## src/rtl/tick_scheduler.sv

```systemverilog
// Multi-channel clock-enable scheduler: one shared base prescaler, CHANNELS programmable tick channels.
// Optional sticky one-shot completion flags (DoneFlags_o) are built when TICK_SCHEDULER_DONE_FLAGS_EN is defined.

module tick_scheduler #(
   parameter  int unsigned FREQUENCY_IN   = 50_000_000,
   parameter  int unsigned BASE_FREQUENCY = 1_000_000,
   parameter  int unsigned CHANNELS       = 4,
   parameter  int unsigned PERIOD_WIDTH   = 16,
   localparam int unsigned CH_W           = (CHANNELS > 1) ? $clog2(CHANNELS) : 1
) (
   input  logic                    Clk,
   input  logic                    Reset,
   input  logic                    CfgValid_i,
   output logic                    CfgReady_o,
   input  logic [CH_W-1:0]         CfgChannel_i,
   input  logic [PERIOD_WIDTH-1:0] CfgPeriod_i,
   input  logic [1:0]              CfgMode_i,
   output logic                    BaseTick_o,
   output logic [CHANNELS-1:0]     ChannelTick_o,
   output logic [CHANNELS-1:0]     ChannelActive_o
`ifdef TICK_SCHEDULER_DONE_FLAGS_EN
   ,
   output logic [CHANNELS-1:0]     DoneFlags_o
`endif
);

   localparam int unsigned BASE_DIV  = FREQUENCY_IN / BASE_FREQUENCY;
   localparam int unsigned BASE_W    = (BASE_DIV > 1) ? $clog2(BASE_DIV) : 1;
   localparam logic [BASE_W-1:0] BASE_LAST = BASE_W'(BASE_DIV - 1);

   localparam logic [1:0] ST_IDLE     = 2'd0;
   localparam logic [1:0] ST_PERIODIC = 2'd1;
   localparam logic [1:0] ST_ONESHOT  = 2'd2;

   localparam logic [1:0] MODE_PERIODIC = 2'b01;
   localparam logic [1:0] MODE_ONESHOT  = 2'b10;

   localparam logic [PERIOD_WIDTH-1:0] P_ZERO = {PERIOD_WIDTH{1'b0}};
   localparam logic [PERIOD_WIDTH-1:0] P_ONE  = PERIOD_WIDTH'(1);

   generate
      if (BASE_DIV < 1) begin : g_bad_base_div
         $error("tick_scheduler: FREQUENCY_IN / BASE_FREQUENCY must be at least 1");
      end
      if ((CHANNELS < 1) || (CHANNELS > 16)) begin : g_bad_channels
         $error("tick_scheduler: CHANNELS must be in 1..16");
      end
   endgenerate

   logic [BASE_W-1:0]                      base_cnt_q, base_cnt_d;
   logic                                   base_tick_q, base_tick_d;
   logic                                   cfg_ready_q, cfg_ready_d;
   logic                                   cfg_accept_s;
   logic [CHANNELS-1:0][1:0]               state_q, state_d;
   logic [CHANNELS-1:0][PERIOD_WIDTH-1:0]  cnt_q, cnt_d;
   logic [CHANNELS-1:0][PERIOD_WIDTH-1:0]  period_q, period_d;
   logic [CHANNELS-1:0]                    tick_q, tick_d;
   logic [CHANNELS-1:0]                    active_q, active_d;
   logic [CHANNELS-1:0]                    wr_hit_s;
   logic [CHANNELS-1:0]                    expire_s;

   // Base prescaler next state: BaseTick is raised for the cycle after the counter wraps.
   always_comb begin
      base_cnt_d  = base_cnt_q;
      base_tick_d = 1'b0;
      if (base_cnt_q == BASE_LAST) begin
         base_cnt_d  = {BASE_W{1'b0}};
         base_tick_d = 1'b1;
      end else begin
         base_cnt_d  = base_cnt_q + BASE_W'(1);
         base_tick_d = 1'b0;
      end
   end

   // Config handshake: ready drops for exactly one cycle after every accepted write.
   always_comb begin
      cfg_accept_s = CfgValid_i & cfg_ready_q;
      cfg_ready_d  = ~cfg_accept_s;
   end

   // Channel next state; a write to a channel overrides that channel's BaseTick work in the same cycle.
   always_comb begin
      for (int i = 0; i < CHANNELS; i++) begin
         wr_hit_s[i] = cfg_accept_s & (CfgChannel_i == CH_W'(i));
         expire_s[i] = base_tick_q & (state_q[i] != ST_IDLE) &
                       (cnt_q[i] == P_ZERO) & ~wr_hit_s[i];
         state_d[i]  = state_q[i];
         cnt_d[i]    = cnt_q[i];
         period_d[i] = period_q[i];
         if (wr_hit_s[i]) begin
            period_d[i] = CfgPeriod_i;
            case (CfgMode_i)
               MODE_PERIODIC: begin
                  if (CfgPeriod_i != P_ZERO) begin
                     state_d[i] = ST_PERIODIC;
                     cnt_d[i]   = CfgPeriod_i - P_ONE;
                  end else begin
                     state_d[i] = ST_IDLE;
                     cnt_d[i]   = P_ZERO;
                  end
               end
               MODE_ONESHOT: begin
                  if (CfgPeriod_i != P_ZERO) begin
                     state_d[i] = ST_ONESHOT;
                     cnt_d[i]   = CfgPeriod_i - P_ONE;
                  end else begin
                     state_d[i] = ST_IDLE;
                     cnt_d[i]   = P_ZERO;
                  end
               end
               default: begin
                  state_d[i] = ST_IDLE;
                  cnt_d[i]   = P_ZERO;
               end
            endcase
         end else if (expire_s[i]) begin
            if (state_q[i] == ST_PERIODIC) begin
               state_d[i] = ST_PERIODIC;
               cnt_d[i]   = period_q[i] - P_ONE;
            end else begin
               state_d[i] = ST_IDLE;
               cnt_d[i]   = P_ZERO;
            end
         end else if (base_tick_q && (state_q[i] != ST_IDLE)) begin
            cnt_d[i] = cnt_q[i] - P_ONE;
         end else begin
            cnt_d[i] = cnt_q[i];
         end
         tick_d[i]   = expire_s[i];
         active_d[i] = (state_d[i] != ST_IDLE);
      end
   end

   // State registers; synchronous active-low reset clears everything, including in-flight pulses.
   always_ff @(posedge Clk) begin
      if (!Reset) begin
         base_cnt_q  <= {BASE_W{1'b0}};
         base_tick_q <= 1'b0;
         cfg_ready_q <= 1'b0;
         state_q     <= {CHANNELS{ST_IDLE}};
         cnt_q       <= {CHANNELS{P_ZERO}};
         period_q    <= {CHANNELS{P_ZERO}};
         tick_q      <= {CHANNELS{1'b0}};
         active_q    <= {CHANNELS{1'b0}};
      end else begin
         base_cnt_q  <= base_cnt_d;
         base_tick_q <= base_tick_d;
         cfg_ready_q <= cfg_ready_d;
         state_q     <= state_d;
         cnt_q       <= cnt_d;
         period_q    <= period_d;
         tick_q      <= tick_d;
         active_q    <= active_d;
      end
   end

   assign BaseTick_o      = base_tick_q;
   assign CfgReady_o      = cfg_ready_q;
   assign ChannelTick_o   = tick_q;
   assign ChannelActive_o = active_q;

`ifdef TICK_SCHEDULER_DONE_FLAGS_EN
   logic [CHANNELS-1:0] done_q, done_d;

   // Sticky completion flags: set by a one-shot's final pulse, cleared by any write to that channel.
   always_comb begin
      for (int i = 0; i < CHANNELS; i++) begin
         if (wr_hit_s[i]) begin
            done_d[i] = 1'b0;
         end else if (expire_s[i] && (state_q[i] != ST_PERIODIC)) begin
            done_d[i] = 1'b1;
         end else begin
            done_d[i] = done_q[i];
         end
      end
   end

   // Done flag register.
   always_ff @(posedge Clk) begin
      if (!Reset) begin
         done_q <= {CHANNELS{1'b0}};
      end else begin
         done_q <= done_d;
      end
   end

   assign DoneFlags_o = done_q;
`else
   // Without done flags, one-shot completion is observable only through ChannelActive_o.
`endif

endmodule

```

## config.mk

```make
export PLATFORM = ihp-sg13g2
export DESIGN_NAME = tick_scheduler
export DESIGN_NICKNAME = d
export VERILOG_FILES = /design/src/rtl/tick_scheduler.sv
export SDC_FILE = /design/constraint.sdc
export NUM_CORES = 1
export LEC_CHECK = 0
export ABC_AREA = 1
export BUFFER_PORTS_ARGS = -buffer_cell sg13g2_buf_1
export CAP_MARGIN = 20
export CORE_MARGIN = 18
export CORE_UTILIZATION = 50
export DETAILED_ROUTE_END_ITERATION = 10
export GPL_ROUTABILITY_DRIVEN = 0
export PLACE_DENSITY_LB_ADDON = 0.2
export SYNTH_ARGS = -nofsm -noshare
export SYNTH_HDL_FRONTEND = slang
export SYNTH_SLANG_ARGS = --single-unit
```

## constraint.sdc

```tcl
create_clock -name Clk -period 4.1 [get_ports Clk]
set_clock_uncertainty 0.15 [all_clocks]
set_input_delay 0.82 -clock Clk [delete_from_list [all_inputs] [get_ports Clk]]
set_output_delay 0.82 -clock Clk [all_outputs]
set_load 0.02 [all_outputs]
```

==> summary.md, run 1 <==
| Metric | Value |
|---|---|
| Logic gate share of total power | `0.100` |
| Failing checks | `fanout limit` |
| Max FO, Critical Path | `8` |
| Setup crit start | `CfgPeriod_i[0]` |
| Die extent in y | `224.4 µm` |
| Placed cell count | `1525` |
| DP HPWL | `28.75 mm` |
| Synth cell types | `31` |
| 1st-iter DRT viols | `between 500 and 600` |
| Worst Setup Path Type | `primary input to flip-flop` |
| Highest clock rate | `318.4 MHz` |
| Initial antenna violation count | `0` |
| Pre-CTS worst setup slack | `between 0.7 and 0.8 ns` |
| TNS Setup | `0 ns` |
| Initial Utilization | `0.5104` |
| Area growth syn-to-layout | `15.71%` |
| Grt ovf | `0` |
| DRC viols | `0` |
| Seq/Total Area, Yosys | `0.4197` |
| Reg power frac | `0.496` |
| Rows | `49` |
| Dominant cell type by area after synthesis | `dfrbpq_1` |
| Cts bufs inserted | `49` |
| CTS Buffer Depth | `3` |
| Port Buffers | `32` |
| Critical path endpoint category | `flip-flop` |
| CORE AREA | `34760 µm²` |
| IO Count | `33` |
| Fin cells | `1582` |
| Fin. max-slew vios | `0` |
| Clock latency on the worst-skew pair | `0.37 ns` |
| Status | `finished with violations` |
| Drt first pass iters | `5` |
| Max-fanout violation count | `1` |
| Antenna Cells | `0` |
| First-pass GRT wire length | `59.53 mm` |
| Switch Pwr | `0.0008367 W` |
| Core Util, Final | `0.5906` |
| Synth top area share | `0.4197` |
| Pin count of the biggest net entering global routing | `17` |
| Final Cycle Share | `0.7660` |
| Antenna-violating nets left | `0` |
| Gr usage total | `0.1013` |
| Hold path startpoint | `base_cnt_q[0]` |
| Syn. warnings | `1` |
| Switching share of total power | `0.1987` |
| Fill count | `1971` |
| Layout net count | `approximately 1600` |
| PnR worst setup slack | `0.9593 ns` |
| DIE WIDTH | `224.4 µm` |
| # Max-Cap Violations | `0` |
| Arrival time worst endpoint | `3.23 ns` |
| CTS tree | `built` |
| Rel. slew slack | `0.7874` |
| Worst vdd ir | `6.413 mV` |
| Synth top area cells | `dfrbpq_1 (42%), nand2_1 (9.8%), a21oi_1 (8.3%)` |
| Period minus WS final | `3.141 ns` |
| Hold_buf cts | `0` |
| Fin Hold WS | `0.1364 ns` |
| Worst Hold Class | `flip-flop to flip-flop` |
| Mean number of vias per cell | `5.849` |
| Clk slew on worst S/H paths | `0.03 ns` |
| CTS sink count | `152` |
| Syn Std Cell Area | `17740 µm²` |
| CTS H-tree depth | `5` |
| Clock power share | `0.404` |
| #FFs+latches synth | `152` |
| Mean Syn Cell Area | `about 13 µm²` |
| Via count | `approximately 9300` |
| Fin. Hold Viols | `0` |
| DRT Wirelength | `38.37 mm` |
| Post-CTS Repair Setup Buffers | `0` |
| RSZ-0062 raised after global routing | `false` |
| Vias in the first global route | `between 9000 and 10000` |
| # Taps | `0` |
| WL per Instance | `approximately 24 µm` |
| CTS resizes | `0` |
| Final Setup Violations | `0` |
| Slew @ Worst Pin | `about 0.53 ns` |
| Pwr Density | `205.2 nW/µm²` |
| Fraction of final layout cells sized beyond drive strength 1 | `0.06953` |
| Worst Path Required | `4.19 ns` |
| Die area | `50340 µm²` |
| Leak | `975.5 nW` |
| Synthesized netlist cell count | `1332` |
| Startpoint type of the worst setup path | `primary input` |
| Worst r2r src | `cnt_q[16]` |
| Root buf cell | `buf_8` |
| Pint | `0.003374 W` |
-- cell usage in the layout, fill, tap and decap left out --
| master | instances |
|---|---|
| a21o_1 | 6 |
| a21oi_1 | 163 |
| a21oi_2 | 36 |
| a22oi_1 | 9 |
| and2_1 | 8 |
| buf_1 | 119 |
| buf_16 | 16 |
| buf_8 | 33 |
| dfrbpq_1 | 152 |
| inv_1 | 152 |
| inv_2 | 2 |
| inv_4 | 1 |
| nand2_1 | 239 |
| nand2_2 | 4 |
| nand2b_1 | 23 |
| nand3_1 | 100 |
| nand3b_1 | 4 |
| nand4_1 | 12 |
| nor2_1 | 104 |
| nor2_2 | 4 |
| nor2b_1 | 18 |
| nor3_1 | 28 |
| nor3_2 | 14 |
| nor4_1 | 3 |
| o21ai_1 | 119 |
| or2_1 | 1 |
| tiehi | 152 |
| xnor2_1 | 57 |
| xor2_1 | 3 |
-- path summary, 6_finish.rpt --
kind | to | depth (start not counted) | slack (ns)
max | cnt_q[22] | 15 | 0.96
min | base_cnt_q[0] | 1 | 0.14
max reg2reg | cnt_q[20] | 12 | 1.10
min reg2reg | base_cnt_q[0] | 1 | 0.14
-- stage by stage --
step / cell area, µm² / total power [W]
4_1_cts: 20530 / 0.004215
6_report: 20530 / 0.004212
3_5_place_dp: 18980 / 0.002517
3_3_place_gp: 18980 / 0.002508
2_1_floorplan: 18840 / 0.002420
5_1_grt: 20530 / 0.004349
-- critical path: stages --
cell and delay, ns:
buf_1 0.15, nor2_2 0.12, nand3_1 0.20, nor3_2 0.18
nand3_1 0.23, nor3_2 0.17, nand3_1 0.24, nor3_2 0.17
nand3_1 0.21, buf_1 0.17, buf_1 0.16, nand3_1 0.21
a21oi_1 0.11, nand2_1 0.06, a21oi_2 0.05
-- final cells by class --
class	count	area, µm²	share of cell area
clock buffers	49	1504	0.07327
clock inverters	8	43.55	0.002121
inverters	147	809.2	0.03942
multi-input cells	955	8760	0.4267
flip-flops and latches	152	7446	0.3627
tie cells	152	1103	0.05373
repair buffers	119	863.7	0.04207
-- cells in the mapped netlist --
master	count
nand2_1	239
a21oi_1	163
dfrbpq_1	152
inv_1	144
o21ai_1	119
nor2_1	104
nand3_1	100
xnor2_1	57
buf_1	51
a21oi_2	36
nor3_1	28
nand2b_1	23
nor2b_1	18
buf_2	14
nor3_2	14
nand4_1	12
a22oi_1	9
buf_4	9
and2_1	8
a21o_1	6
nand2_2	4
nand3b_1	4
nor2_2	4
nor4_1	3
xor2_1	3
buf_8	2
inv_2	2
buf_16	1
inv_4	1
or2_1	1
tiehi	1
-- power by group through the flow --
stage	registers [W]	clock network, W	logic (W)
final	0.00209	0.00170	0.000420
after global routing	0.00209	0.00179	0.000471
after CTS	0.00209	0.00171	0.000414
after detailed placement	0.00211	0	0.000410
after global placement	0.00211	0	0.000402
after floorplan	0.00210	0	0.000318
-- flip-flops by register name, summed over array words and instances, names as in the netlist --
| name | count |
|---|---|
| cnt_q | 64 |
| period_q | 64 |
| state_q | 8 |
| base_cnt_q | 6 |
| ChannelActive_o | 4 |
| ChannelTick_o | 4 |
| BaseTick_o | 1 |
| CfgReady_o | 1 |
-- kinds of logic (layout without fill, tap and decap cells) --
group | count (synthesis) | count (layout) | share of synthesized area
DFF | 152 | 152 | 0.4197
buffers and inverters | 224 | 323 | 0.08621
xor gates and xnor gates | 60 | 60 | 0.04909
other | 1 | 152 | 0.0004090
AOI/OAI and AO/OA | 333 | 333 | 0.1834
and+or+nand+nor | 562 | 562 | 0.2612
-- routing by layer --
metal / wire length [µm] / part of all wire / GRT usage / up-vias
Metal5: 45 / 0.0012 / 0 / -
Metal2: 18320 / 0.48 / 0.2341 / 4119
Metal4: 2331 / 0.061 / 0.01039 / 2
Metal1: - / - / - / 4834
Metal3: 17670 / 0.46 / 0.1687 / 298
No activity file was read; power rests on OpenSTA's default activity.
==> run 2, diff against run 1 <==
- clock period: 4.1 -> 3.3 ns (I/O delays scaled with it)
==> summary.md, run 2 (synthesis gave the netlist of run 1 again) <==
| Metric | Value |
|---|---|
| Initial Utilization | `0.5104` |
| Worst r2r src | `cnt_q[32]` |
| Die area | `about 50000 µm²` |
| Gr usage total | `0.1014` |
| Period minus WS final | `2.752 ns` |
| Failing checks | `fanout limit` |
| CTS Buffer Depth | `3` |
| Max FO, Critical Path | `8` |
| CTS H-tree depth | `5` |
| Crit path top cell by count | `nand3_1` |
| Worst vdd ir | `3.098 mV` |
| Clock latency on the worst-skew pair | `0.38 ns` |
| Via count | `9262` |
| DP HPWL | `28.65 mm` |
| Initial antenna violation count | `0` |
| Hold path startpoint | `CfgReady_o` |
| Antenna Cells | `0` |
| Fin cells | `1591` |
| Arrival time worst endpoint | `2.84 ns` |
| Hold_buf cts | `0` |
| Grt ovf | `0` |
| 1st-iter DRT viols | `469` |
| Die extent in y | `between 200 and 250 µm` |
| WL per Instance | `24.16 µm` |
| Slew @ Worst Pin | `between 0.5 and 0.6 ns` |
| DRT Wirelength | `slightly below 40 mm` |
| Startpoint type of the worst setup path | `primary input` |
| Placed cell count | `1534` |
| Fin. Hold Viols | `0` |
| CORE AREA | `about 35000 µm²` |
| # Max-Cap Violations | `0` |
| DIE WIDTH | `224.4 µm` |
| Fraction of final layout cells sized beyond drive strength 1 | `0.06914` |
| Max-fanout violation count | `1` |
| Total power | `0.005222 W` |
| # Taps | `0` |
| Hold Path Depth | `1` |
| Post-CTS Repair Setup Buffers | `0` |
| Mean number of vias per cell | `5.821` |
| First-pass GRT wire length | `59.29 mm` |
| CTS sink count | `152` |
| Drt first pass iters | `4` |
| Layout net count | `1608` |
| Worst reg2reg path endpoint | `cnt_q[40]` |
| Vias in the first global route | `~9100` |
| Port Buffers | `32` |
| Pin count of the biggest net entering global routing | `17` |
| IO Count | `33` |
| DRC viols | `0` |
| Pwr Density | `253.5 nW/µm²` |
| Crit-path max cell delay | `0.22 ns` |
| Clk slew on worst S/H paths | `about 0.02 ns` |
| Hold EP | `CfgReady_o` |
| Highest-count cells in the layout ignoring fill and taps | `nand2_1 (239), a21oi_1 (163), dfrbpq_1 (152), tiehi (152), inv_1 (152)` |
| CTS tree | `built` |
| CTS resizes | `0` |
| Fin. max-slew vios | `0` |
| RSZ-0062 raised after global routing | `false` |
| Rows | `49` |
| Critical path's slowest cell | `nand3_1` |
| Most common cell after layout, fill and taps aside | `nand2_1` |
| Antenna-violating nets left | `0` |
| Cells on worst reg2reg path | `12` |
| Fill count | `roughly 2000` |
| Leak | `967.8 nW` |
| Worst Path Required | `3.39 ns` |
| Highest clock rate | `363.4 MHz` |
| Worst Setup Path Type | `primary input to flip-flop` |
| Final Setup Violations | `0` |
| Critical Path, Cell by Cell | `buf_1, nor2_2, nand3_1, nor3_2, nand3_1, nor3_2, nand3_1, nor3_2, nand3_1, buf_1, buf_1, nand3_1, nor2_1, a21oi_1, a21oi_1` |
| Status | `finished with violations` |
| Final Cycle Share | `0.8339` |
| Area growth syn-to-layout | `16.08%` |
| Setup crit start | `CfgPeriod_i[1]` |
| Fin Hold WS | `0.1450 ns` |
| Critical path endpoint category | `flip-flop` |
| TNS Setup | `0 ns` |
| Root buf cell | `buf_8` |
| Worst Hold Class | `flip-flop to flip-flop` |
| Largest regs | `cnt_q (64), period_q (64), state_q (8)` |
| Rel. slew slack | `0.7970` |
| Core Util, Final | `0.5925` |
| Flop2flop setup slack | `between 0.6 and 0.7 ns` |
| Cts bufs inserted | `49` |
-- run 2: cell count changes in the layout (fill, tap and decap cells not counted), sizes merged --
cell,previous run,this run
buf,168,177
-- run 2: how the worst max path moves through the flow --
stage | end | slack [ns] | cells after the start
after floorplan | cnt_q[61] | 0.77 | 15
after global placement | cnt_q[24] | 0.35 | 15
after detailed placement | cnt_q[24] | 0.24 | 15
after CTS | cnt_q[24] | 0.62 | 15
after global routing | cnt_q[48] | 0.32 | 15
final | cnt_q[48] | 0.55 | 15
-- run 2: metrics by stage --
step / instance area, µm² / setup WS (ns)
floorplan: 18840 / 0.7654
global placement: 19050 / 0.3508
detailed placement: 19050 / 0.2427
CTS: 20600 / 0.6238
global route: 20600 / 0.3221
finish: 20600 / 0.5483
-- run 2: report_power, final --
group	switching, W	internal [W]	total [W]
combinational	0.000348	0.000180	0.000528
clock	0.000652	0.00144	0.00210
sequential	0.0000264	0.00257	0.00260
-- run 2: cell type report --
class,count,area (µm²),share of cell area
clock buffers,49,1504,0.07303
clock inverters,8,43.55,0.002114
inverters,147,809.2,0.03929
multi-input cells,955,8760,0.4253
flip-flops and latches,152,7446,0.3616
tie cells,152,1103,0.05356
repair buffers,128,929.0,0.04511
-- run 2: critical path, delay by kind of cell --
kind            cells  cell delay [ns]
simple gates       10             1.62
compound gates      2             0.15
buf+inv             3             0.41
-- run 2: per-layer routing --
metal	routed length (µm)	share of wire	track usage
Metal2	18900	0.49	0.2453
Metal3	17510	0.46	0.1646
Metal4	1963	0.051	0.005019
Metal5	60	0.0016	0
==> run 3, diff against run 2 <==
- ABC_AREA: 1 -> 0
- clock period: 3.3 -> 2.3 ns (I/O delays scaled with it)
==> summary.md, run 3 <==
| Metric | Value |
|---|---|
| Via count | `between 9000 and 10000` |
| Critical path buffer and inverter count | `1` |
| Most common cell after layout, fill and taps aside | `nand2_1` |
| CTS resizes | `0` |
| Mean number of vias per cell | `6.316` |
| CTS tree | `built` |
| Worst Path Required | `2.38 ns` |
| Clk slew on worst S/H paths | `0.03 ns` |
| Antenna Cells | `0` |
| Highest clock rate | `approximately 520 MHz` |
| Most repeated cell in the gate-level netlist after synthesis | `nand2_1` |
| Syn Std Cell Area | `17890 µm²` |
| Fraction of final layout cells sized beyond drive strength 1 | `0.05189` |
| Cts bufs inserted | `49` |
| Synthesized netlist cell count | `1248` |
| Max-fanout violation count | `1` |
| Drt first pass iters | `5` |
| #FFs+latches synth | `152` |
| CP Depth | `7` |
| Top_reg_cell synth | `dfrbpq_1` |
| Synth top area cells | `dfrbpq_1 (42%), nand2_1 (7.8%), a21oi_1 (7.6%)` |
| Port Buffers | `32` |
| Metal4 Routed Length | `approximately 2.1 mm` |
| Final instance area | `between 20000 and 25000 µm²` |
| DRT Wirelength | `roughly 39 mm` |
| Top Family by Delay on Critical Path | `simple AND/OR/NAND/NOR gates` |
| Final Setup Violations | `0` |
| Initial Utilization | `0.5119` |
| DR top layer | `Metal5` |
| Syn. warnings | `1` |
| Pin count of the biggest net entering global routing | `17` |
| Status | `finished with violations` |
| Mean Syn Cell Area | `14.33 µm²` |
| Area growth syn-to-layout | `14.99%` |
| Dominant cell type by area after synthesis | `dfrbpq_1` |
| Failing checks | `fanout limit` |
| Synth top area share | `0.4163` |
| Arrival time worst endpoint | `2.00 ns` |
| Worst Setup Path Type | `flip-flop to flip-flop` |
| Period minus WS final | `1.921 ns` |
| First-pass GRT wire length | `61.41 mm` |
| Startpoint type of the worst setup path | `flip-flop` |
| Highest-count cells in the layout ignoring fill and taps | `nand2_1 (191), dfrbpq_1 (152), tiehi (152)` |
| Rows | `49` |
| Fin. Hold Viols | `0` |
| Final Cycle Share | `0.8353` |
| Critical path endpoint category | `flip-flop` |
| # Max-Cap Violations | `0` |
| Largest regs | `cnt_q (64), period_q (64), state_q (8)` |
| Core Util, Final | `0.5887` |
| Crit-path max cell delay | `0.36 ns` |
| Pre-CTS worst setup slack | `0.1590 ns` |
| Grt ovf | `0` |
| WL Metal2 | `about 20 mm` |
| # Taps | `0` |
| DIE WIDTH | `225.1 µm` |
| Cells on worst reg2reg path | `7` |
| Worst vdd ir | `10.51 mV` |
| RSZ-0062 raised after global routing | `false` |
| Fin. max-slew vios | `0` |
| Pwr Density | `352.6 nW/µm²` |
| Die extent in y | `~230 µm` |
| CORE AREA | `34940 µm²` |
| Post-CTS Repair Setup Buffers | `0` |
| Critical path's slowest cell | `dfrbpq_1` |
| CTS H-tree depth | `5` |
| Root buf cell | `buf_8` |
| Die area | `50690 µm²` |
| Leak | `987.4 nW` |
| Worst Hold Class | `flip-flop to flip-flop` |
| IO Count | `33` |
| Max FO, Critical Path | `8` |
| Hold_buf cts | `0` |
| Layout net count | `1501` |
| Critical Path, Cell by Cell | `o21ai_1, nor4_2, nand2_2, nor2_2, buf_1, nand2_1, a221oi_1` |
| CTS Buffer Depth | `3` |
| Clock latency on the worst-skew pair | `~0.38 ns` |
| Seq/Total Area, Yosys | `0.4163` |
| Vias in the first global route | `9212` |
| DP HPWL | `30.06 mm` |
| Initial antenna violation count | `0` |
| Rel. slew slack | `0.8210` |
| Hold Path Depth | `2` |
| Gr usage total | `0.1041` |
| Slew @ Worst Pin | `0.4488 ns` |
| Total power | `a little over 0.007 W` |
| Metal3 wire len | `between 15 and 20 mm` |
| Cell Area, Placed | `19020 µm²` |
| 1st-iter DRT viols | `663` |
| Synth cell types | `37` |
| PnR worst setup slack | `0.3789 ns` |
| DRC viols | `0` |
| CTS sink count | `152` |
| TNS Setup | `0 ns` |
| Commonest cells post-synth | `nand2_1 (191), dfrbpq_1 (152), a21oi_1 (150), o21ai_1 (135), buf_1 (86)` |
| WL per Instance | `around 27 µm` |
| Antenna-violating nets left | `0` |
run 3: cell types whose count changed after synthesis, sizes merged, moves of 22 or more:
cell    delta
nand2     -51
xor2      +36
nor2      -23
a21oi     -49
nand3     -66
a221oi    +24
xnor2     -22
inv      -131
nor4      +33
buf       +47
run 3: cell type report:
cell class,instances,area [µm²]
fill,1975,14370
tie,152,1103
multi-input combinational,955,9253
clock inverter,8,43.55
clock buffer,49,1504
sequential,152,7446
timing repair buffer,152,1130
inverter,16,87.09
run 3: logic make-up after synthesis:
group,Yosys count,share of synthesized area
flops,152,0.4163
buf+inv,140,0.06594
other cells,1,0.0004058
compound gates,341,0.1846
xor+xnor,74,0.06006
mux,9,0.009231
simple gates,531,0.2635
run 3: tightest hold or removal path: cells and delay by family (launching register included):
family / cells / cell delay (ns)
AND/OR/NAND/NOR: 2 / 0.10
flip-flops: 1 / 0.17
run 3: layer usage:
layer   global-route usage  vias up
Metal1                   -     4778
Metal2              0.2572     4272
Metal3              0.1658      317
Metal4            0.003806        6
Metal5                   0        -
run 3: path summary, 6_finish.rpt:
path / start / slack [ns] / endpoint
setup / recovery: BaseTick_o / 0.38 / cnt_q[15]
hold reg to reg: base_cnt_q[4] / 0.15 / BaseTick_o
hold / removal: base_cnt_q[4] / 0.15 / BaseTick_o
setup reg to reg: BaseTick_o / 0.38 / cnt_q[15]
run 3: stage by stage:
stage	hold slack [ns]	cells
finish	0.1545	1484
global route	0.1374	1484
CTS	0.1560	1484
detailed placement	0.1474	1427
global placement	0.1397	1427
floorplan	0.1164	1399
run 3: report_power, final:
group,internal [W],switching [W],total [W]
Clock,0.00207,0.000936,0.00301
Combinational,0.000190,0.000359,0.000549
Sequential,0.00365,0.0000398,0.00369
Total,0.00592,0.00134,0.00725
